==> config.mk <==
export PLATFORM = asap7
export DESIGN_NAME = blk_move
export DESIGN_NICKNAME = d
export VERILOG_FILES = /design/src/rtl/blk_move.sv
export SDC_FILE = /design/constraint.sdc
export NUM_CORES = 1
export LEC_CHECK = 0
export ABC_AREA = 1
export BUFFER_PORTS_ARGS = -buffer_cell BUFx2_ASAP7_75t_R
export CAP_MARGIN = 20
export CORE_ASPECT_RATIO = 0.9
export CORE_MARGIN = 1.5
export CORE_UTILIZATION = 62
export CORNER = WC
export DETAILED_ROUTE_END_ITERATION = 12
export GPL_TIMING_DRIVEN = 0
export PLACE_DENSITY_LB_ADDON = 0.12
export REMOVE_ABC_BUFFERS = 1
export SETUP_SLACK_MARGIN = 15.0
export SKIP_LAST_GASP = 1
export SLEW_MARGIN = 10
export SYNTH_ARGS = -nofsm -noshare
export SYNTH_HDL_FRONTEND = slang
export SYNTH_SLANG_ARGS = --single-unit
==> constraint.sdc <==
# times in ps, capacitances in fF
create_clock -name clk -period 772 [get_ports clk]
set_input_delay 38.6 -clock clk [delete_from_list [all_inputs] [get_ports clk]]
set_output_delay 38.6 -clock clk [all_outputs]
set_load 2 [all_outputs]
==> src/rtl/blk_move.sv <==
// rtl/blk_move.sv - frame-rate block mover with synchronised buttons and play-field clamping
//
// Ports:
//   clk         pixel clock, all logic on the rising edge
//   rst_n       asynchronous active-low reset
//   frame_tick  one-clk pulse per frame; the only cycle in which the position updates
//   btn_up/btn_down/btn_left/btn_right  raw asynchronous push-buttons, active-high
//   blkpos_x    block top-left x (11 bits)
//   blkpos_y    block top-left y (10 bits)
//   blk_moving  high while the last frame update changed the position
//
// Build option: BLK_MOVE_ACCEL_EN adds a speed register (1..MAX_STEP) that replaces STEP.

module blk_move #(
    parameter int STEP     = 4,
    parameter int MAX_STEP = 8
) (
    input  logic        clk,
    input  logic        rst_n,
    input  logic        frame_tick,
    input  logic        btn_up,
    input  logic        btn_down,
    input  logic        btn_left,
    input  logic        btn_right,
    output logic [10:0] blkpos_x,
    output logic [9:0]  blkpos_y,
    output logic        blk_moving
);

    // Limits keep the 32x32 block fully inside the play field.
    localparam logic signed [11:0] X_MIN = 12'sd10;
    localparam logic signed [11:0] X_MAX = 12'sd1397;
    localparam logic signed [11:0] Y_MIN = 12'sd10;
    localparam logic signed [11:0] Y_MAX = 12'sd857;
    localparam logic [10:0]        X_RST = 11'd704;
    localparam logic [9:0]         Y_RST = 10'd434;

    // Button bit order: {up, down, left, right}
    logic [3:0] btn_meta;
    logic [3:0] btn_sync;

    always_ff @(posedge clk or negedge rst_n) begin
        if (!rst_n) begin
            btn_meta <= 4'b0000;
            btn_sync <= 4'b0000;
        end else begin
            btn_meta <= {btn_up, btn_down, btn_left, btn_right};
            btn_sync <= btn_meta;
        end
    end

    // Opposing buttons cancel on their axis.
    logic mv_up, mv_down, mv_left, mv_right, mv_any;
    assign mv_up    = btn_sync[3] & ~btn_sync[2];
    assign mv_down  = btn_sync[2] & ~btn_sync[3];
    assign mv_left  = btn_sync[1] & ~btn_sync[0];
    assign mv_right = btn_sync[0] & ~btn_sync[1];
    assign mv_any   = mv_up | mv_down | mv_left | mv_right;

    logic signed [11:0] step;

`ifdef BLK_MOVE_ACCEL_EN
    localparam int SPD_W = $clog2(MAX_STEP + 1);
    logic [SPD_W-1:0] speed;

    // Speed keeps climbing while a direction is held, even against a limit.
    always_ff @(posedge clk or negedge rst_n) begin
        if (!rst_n) begin
            speed <= SPD_W'(1);
        end else if (frame_tick) begin
            if (!mv_any)
                speed <= SPD_W'(1);
            else if (speed != SPD_W'(MAX_STEP))
                speed <= speed + SPD_W'(1);
        end
    end

    assign step = 12'(speed);
`else
    assign step = 12'(STEP);

    if (MAX_STEP < 1) begin : g_max_step_chk
    end

    logic unused_any;
    assign unused_any = mv_any;
`endif

    // 12-bit signed intermediates so x-step / y-step cannot underflow before clamping.
    logic signed [11:0] x_cur, y_cur, x_sum, y_sum, x_clip, y_clip;
    logic [10:0]        x_new;
    logic [9:0]         y_new;
    logic               changed;

    always_comb begin
        x_cur = $signed({1'b0, blkpos_x});
        y_cur = $signed({2'b00, blkpos_y});

        x_sum = x_cur;
        if (mv_left)
            x_sum = x_cur - step;
        else if (mv_right)
            x_sum = x_cur + step;

        y_sum = y_cur;
        if (mv_up)
            y_sum = y_cur - step;
        else if (mv_down)
            y_sum = y_cur + step;

        x_clip = x_sum;
        if (x_sum < X_MIN)
            x_clip = X_MIN;
        else if (x_sum > X_MAX)
            x_clip = X_MAX;

        y_clip = y_sum;
        if (y_sum < Y_MIN)
            y_clip = Y_MIN;
        else if (y_sum > Y_MAX)
            y_clip = Y_MAX;

        x_new   = x_clip[10:0];
        y_new   = y_clip[9:0];
        changed = (x_new != blkpos_x) || (y_new != blkpos_y);
    end

    always_ff @(posedge clk or negedge rst_n) begin
        if (!rst_n) begin
            blkpos_x   <= X_RST;
            blkpos_y   <= Y_RST;
            blk_moving <= 1'b0;
        end else if (frame_tick) begin
            blkpos_x   <= x_new;
            blkpos_y   <= y_new;
            blk_moving <= changed;
        end
    end

    logic unused_clip;
    assign unused_clip = x_clip[11] ^ y_clip[11] ^ y_clip[10];

endmodule

---- Word level (Yosys, flattened, before mapping) ----
Cells that the tools add are included.
operators by class
  multiplexer cells ....................... 8
  order comparisons ....................... 4
  reductions and logical operators ........ 1
  bitwise gates (word level) .............. 8
  equal/unequal tests ..................... 2
  add/subtract/negate cells ............... 4
operators by type and width
  cell                                                                                number
  12-bit 2-to-1 mux                                                                   3
  11-bit 2-to-1 mux                                                                   3
  12-bit by 5-bit less-than comparator with 1-bit output (second input constant)      2
  10-bit 2-to-1 mux                                                                   2
  11-bit by 3-bit adder with 12-bit output (second input constant)                    1
  12-bit by 11-bit greater-than comparator with 1-bit output (second input constant)  1
  12-bit greater-than comparator (second input constant)                              1
  11-bit by 3-bit subtractor with 12-bit output (second input constant)               1
  10-bit by 3-bit adder with 11-bit output (second input constant)                    1
  11-bit inequality test                                                              1
  10-bit by 3-bit subtractor with 11-bit output (second input constant)               1
  10-bit inequality test                                                              1
  1-bit AND                                                                           4
  1-bit inverter                                                                      4
  1-bit logical OR                                                                    1
word-level totals
  word-level logic and storage cells ...... 32
  bits in registers ....................... 30

---- Logic depth before layout (Yosys ltp) ----
  word-level depth ........................ 9
  depth in mapped cells ................... 19

---- Worst setup path before layout ----
No wires, ideal clock.
  path type ............................... register -> register
  start point ............................. reg btn_sync[1]
  end point ............................... reg blk_moving
  setup time .............................. 37.1 ps
  clock period less this slack ............ 656.3 ps
  cell stages (with the launch flop) ...... 16
  path slack .............................. 115.7 ps
  arrival ................................. 619.2 ps
  cells stage by stage .................... DFFASRHQNx1 -> INVx4 -> NAND2x2 -> OAI21x1 -> NOR2x1 -> NOR2x2 -> AOI21x1 -> NAND3x1 -> NOR2x1 -> AOI21x1 -> OAI21x1 -> XOR2x2 -> NOR2x1 -> NAND2x1 -> NOR2x1 -> AOI21x1
on the way
  cells in the longest elaborated chain, start to end .. 9
  elaborated cells on any way between the ends .. 11
  classes of those cells .................. 2 x order compare; 1 x eq/ne; 4 x mux; 3 x bitwise; 1 x reduce/logical
ends and longest elaborated chain
  item                            RTL line  text
  start, declared                 40        logic [3:0] btn_sync;
  start signal, assigned          48        btn_sync <= btn_meta;
  1-bit inverter                  57        assign mv_right = btn_sync[0] & ~btn_sync[1];
  1-bit AND                       57
  12-bit 2-to-1 mux               102       else if (mv_right)
  12-bit 2-to-1 mux *             100       if (mv_left)
  12-bit greater-than comparator  114       else if (x_sum > X_MAX)
  11-bit 2-to-1 mux               114
  11-bit 2-to-1 mux *             112       if (x_sum < X_MIN)
  11-bit inequality test *        125       changed = (x_new != blkpos_x) || (y_new != blkpos_y);
  1-bit logical OR *              125
  end signal, assigned            136       blk_moving <= changed;
  end, declared                   27        output logic blk_moving
Mark *: on every way between the ends. The rest lies on a longest branch, timed or not.
A chain may end at the register's enable or synchronous reset.

---- Worst setup path after layout ----
Ends and elaborated chain as after synthesis.

==> metrics.md <==
| Metric | Value |
|---|---|
| Power Total | between 0.3 and 0.4 mW |
| Worst-Margin Slew | between 200 and 300 ps |
| Row count | 31 |
| CP endpoint kind | register |
| Gr usage total | 0.0774 |
| Max-slew violations | 0 |
| Max_cap viols | 0 |
| Core area | slightly above 80 µm² |
| Clock Power Share | 0.072 |
| WP data required | approximately 800 ps |
| Largest net degree at the start of global routing | 31 |
| Psw | 0.197 mW |
| Sw Ratio | 0.527 |
| R2R Setup Slk | between 40 and 50 ps |
| Total gr overflow | 0 |
| P&R area growth vs syn | 11.1% |
| Drt total wl | around 930 µm |
| Vias in the first global route | about 3200 |
| Leak | about 570 nW |
| TritonRoute pass-1 iters | 2 |
| Post-DR wirelength/cell | approximately 1.7 µm |
| Unrepaired setup endpoints after global routing | false |
| Max VDD drop | about 0.0023 V |
| Warnings from Yosys | 1 |
| Fin crit period | around 730 ps |
| Worst reg2reg startpoint | btn_sync[1]$_DFF_PN0_ |
| First-pass GRT wire length | 1520 µm |
| Period utilization | 0.942 |
| Gate power share | 0.756 |
| M4 routed wirelength | a little over 80 µm |
| Post-synthesis register bit count | 30 |
| Sequential power share | 0.173 |
| Die Width | around 13 µm |
| CTS tree | done |
| Status | complete, no violations |
| Crit path max fanout | 9 |
| Max Fclk | 1.38 GHz |
| # placed instances | between 500 and 600 |
| Port Buf Inserts | 28 |
| Power Density | between 6000 and 7000 mW/mm² |
| CTS Root Cell | BUFx2 |
| Relative slew slack | 0.145 |
| DIE AREA | between 100 and 150 µm² |
| 1st-iter DRT viols | 70 |
| CTS Sinks | 30 |
| Routed length on M3 | roughly 430 µm |
| RR Endpoint | blk_moving$_DFFE_PN0P_ |
| Ant. Diodes | 0 |
| Setup-failing EPs final | 0 |
| # DRC | 0 |
| Critical path class | register to register |
| CP Data Arrival Time | 772 ps |
| Layout Skew | ~8.5 ps |
| CTS buffer count | 5 |
| Layout Nets | between 400 and 500 |
| Final hold vios | 0 |
| H-tree depth | 2 |
| CP startpoint kind | register |
| Placed cell area | about 55 µm² |
| Final instance area | about 57 µm² |
| P_int | ~0.18 mW |
| Post-synthesis sequential area ratio | 0.220 |
| Initial Util | 0.643 |
| Cts repair resizes | 0 |
| Antenna viol nets, final | 0 |
| Max Root-Sink Buffers | 2 |
| Syn Area/Cell | 0.125 µm² |
| Syn Inst Count | approximately 420 |
| Synthesized area | between 50 and 60 µm² |
| Worst setup path startpoint | btn_sync[1]$_DFF_PN0_ |
| Vias per inst | 6.52 |
| Clk Latency, worst-skew pair | approximately 77 ps |
| Setup TNS | 0 ps |
| Min-delay worst type | primary input to register |
| Final GP Congestion | 0.545 |
| Share of cells above drive strength 1 | 0.331 |
| Final std cells w/o fill | ~550 |
| HPWL after DPL | roughly 750 µm |
| Die Ht | roughly 12 µm |
| # IOs | 29 |
| Setup crit end | blk_moving$_DFFE_PN0P_ |
| R2r worst-path depth | 15 |
| CTS clock-pin slew for the worst setup and hold paths | around 49 ps |
| Routed M2 length | approximately 400 µm |
| Count of different cell masters after synthesis | 38 |
| Filler instances | about 460 |
| Via count | 3558 |
-- through the flow --
stage | setup slack [ps] | utilization | hold slack, ps
final | 44.9 | 0.714 | 5.89
after global routing | 17.1 | 0.714 | 1.61
after CTS | 20.6 | 0.697 | 4.25
after detailed placement | 23.2 | 0.678 | 45.6
after global placement | 28.6 | 0.678 | 45.4
after floorplan | 98.2 | - | -4.24
-- layout by cell type (no fill, tap or decap), types with 3 or more instances in the layout --
cell type / instances
BUFx2: 50
NOR2x1: 47
NAND2x1: 44
INVx1: 43
OAI21x1: 31
DFFASRHQNx1: 30
TIEHIx1: 30
NAND3x1: 25
NAND2x2: 24
AOI21x1: 24
AO21x1: 21
INVx2: 15
AND2x2: 15
XOR2x2: 14
NOR2x2: 13
NOR3x1: 8
OA21x2: 7
AND3x1: 5
BUFx6f: 5
INVx3: 4
AOI22x1: 4
INVx4: 3
OR4x1: 3
AND4x1: 3
-- routing by layer --
layer | vias up | GRT usage | share of wire
M5 | 0 | 0.0106 | 0.014
M1 | 1417 | - | -
M2 | 1945 | 0.196 | 0.43
M4 | 18 | 0.0186 | 0.088
M3 | 178 | 0.149 | 0.47
M6 | 0 | 0 | 0
M7 | - | 0 | 0
-- registers in the layout, summed over array words and instances, names as in the netlist --
name / cells
blkpos_x: 11
blkpos_y: 10
btn_meta: 4
btn_sync: 4
blk_moving: 1
-- worst min-delay path by stage --
stage	cells after the start	from	endpoint	slack [ps]
6_report	3	btn_down	btn_meta[2]$_DFF_PN0_	6
2_1_floorplan	0	rst_n	blkpos_x[6]$_DFFE_PN1P_	-4
4_1_cts	3	btn_up	btn_meta[3]$_DFF_PN0_	4
3_3_place_gp	1	btn_left	btn_meta[1]$_DFF_PN0_	45
3_5_place_dp	1	btn_left	btn_meta[1]$_DFF_PN0_	46
5_1_grt	3	btn_down	btn_meta[2]$_DFF_PN0_	2
-- worst max-delay path, stage by stage, from the launching register on --
cell         delay [ps]
DFFASRHQNx1         139
INVx4                30
NAND2x2              38
OAI21x1              57
NOR2x1               40
NOR2x2               31
AOI21x1              30
NAND3x1              32
NOR2x1               21
AOI21x1              80
OAI21x1              52
XOR2x2               61
NOR2x1               20
NAND2x1              23
NOR2x1               21
AOI21x1              18
-- area by class of cell --
class	count	area, µm²	share of cell area
clock inverters	1	0.0729	0.00127
inverters	66	3.47	0.0604
flip-flops and latches	30	11.4	0.198
tie cells	30	1.31	0.0228
clock buffers	7	0.773	0.0134
multi-input cells	299	34.6	0.601
repair buffers	51	4.10	0.0713
well taps	62	1.81	0.0315
-- logic make-up after synthesis --
kind of cell              count (synthesis)  synth area share
other                                     1          0.000846
xor gates and xnor gates                 15            0.0468
buffers and inverters                    85             0.111
and+or+nand+nor                         192             0.424
AOI/OAI and AO/OA                        92             0.198
DFF                                      30             0.220
-- Yosys cell counts (all sizes together) --
library cell	count	area, µm²
DFFASRHQN	30	11.4
AOI21	24	2.80
OA21	7	0.714
OA211	1	0.117
AND3	6	0.539
OAI21	31	3.62
BUF	19	2.26
NOR3	9	1.57
OR3	1	0.0875
AOI22	4	0.583
AND4	3	0.306
AO32	1	0.117
AO21	21	1.84
TIEHI	1	0.0437
AND2	16	1.46
INV	66	3.47
OR4	3	0.306
XOR2	15	2.42
NOR2	60	6.01
NAND2	68	7.35
AO22	2	0.262
NAND3	26	4.30
AOI211	1	0.175
-- power groups by stage --
stage / Combinational [mW] / Sequential, mW / Clock [mW]
3_5_place_dp: 0.258 / 0.0777 / 0
6_report: 0.283 / 0.0646 / 0.0268
3_3_place_gp: 0.255 / 0.0773 / 0
4_1_cts: 0.259 / 0.0767 / 0.0272
2_1_floorplan: 0.225 / 0.0742 / 0
5_1_grt: 0.297 / 0.0655 / 0.0283
-- timing repair --
item | in CTS | in global routing
endpoints found under the hold margin | 8 | 0
hold buffers | 9 | 0
setup endpoints to repair | 0 | 1
setup buffers | 0 | 14
Note: power is estimated with default switching activity, not from simulation.
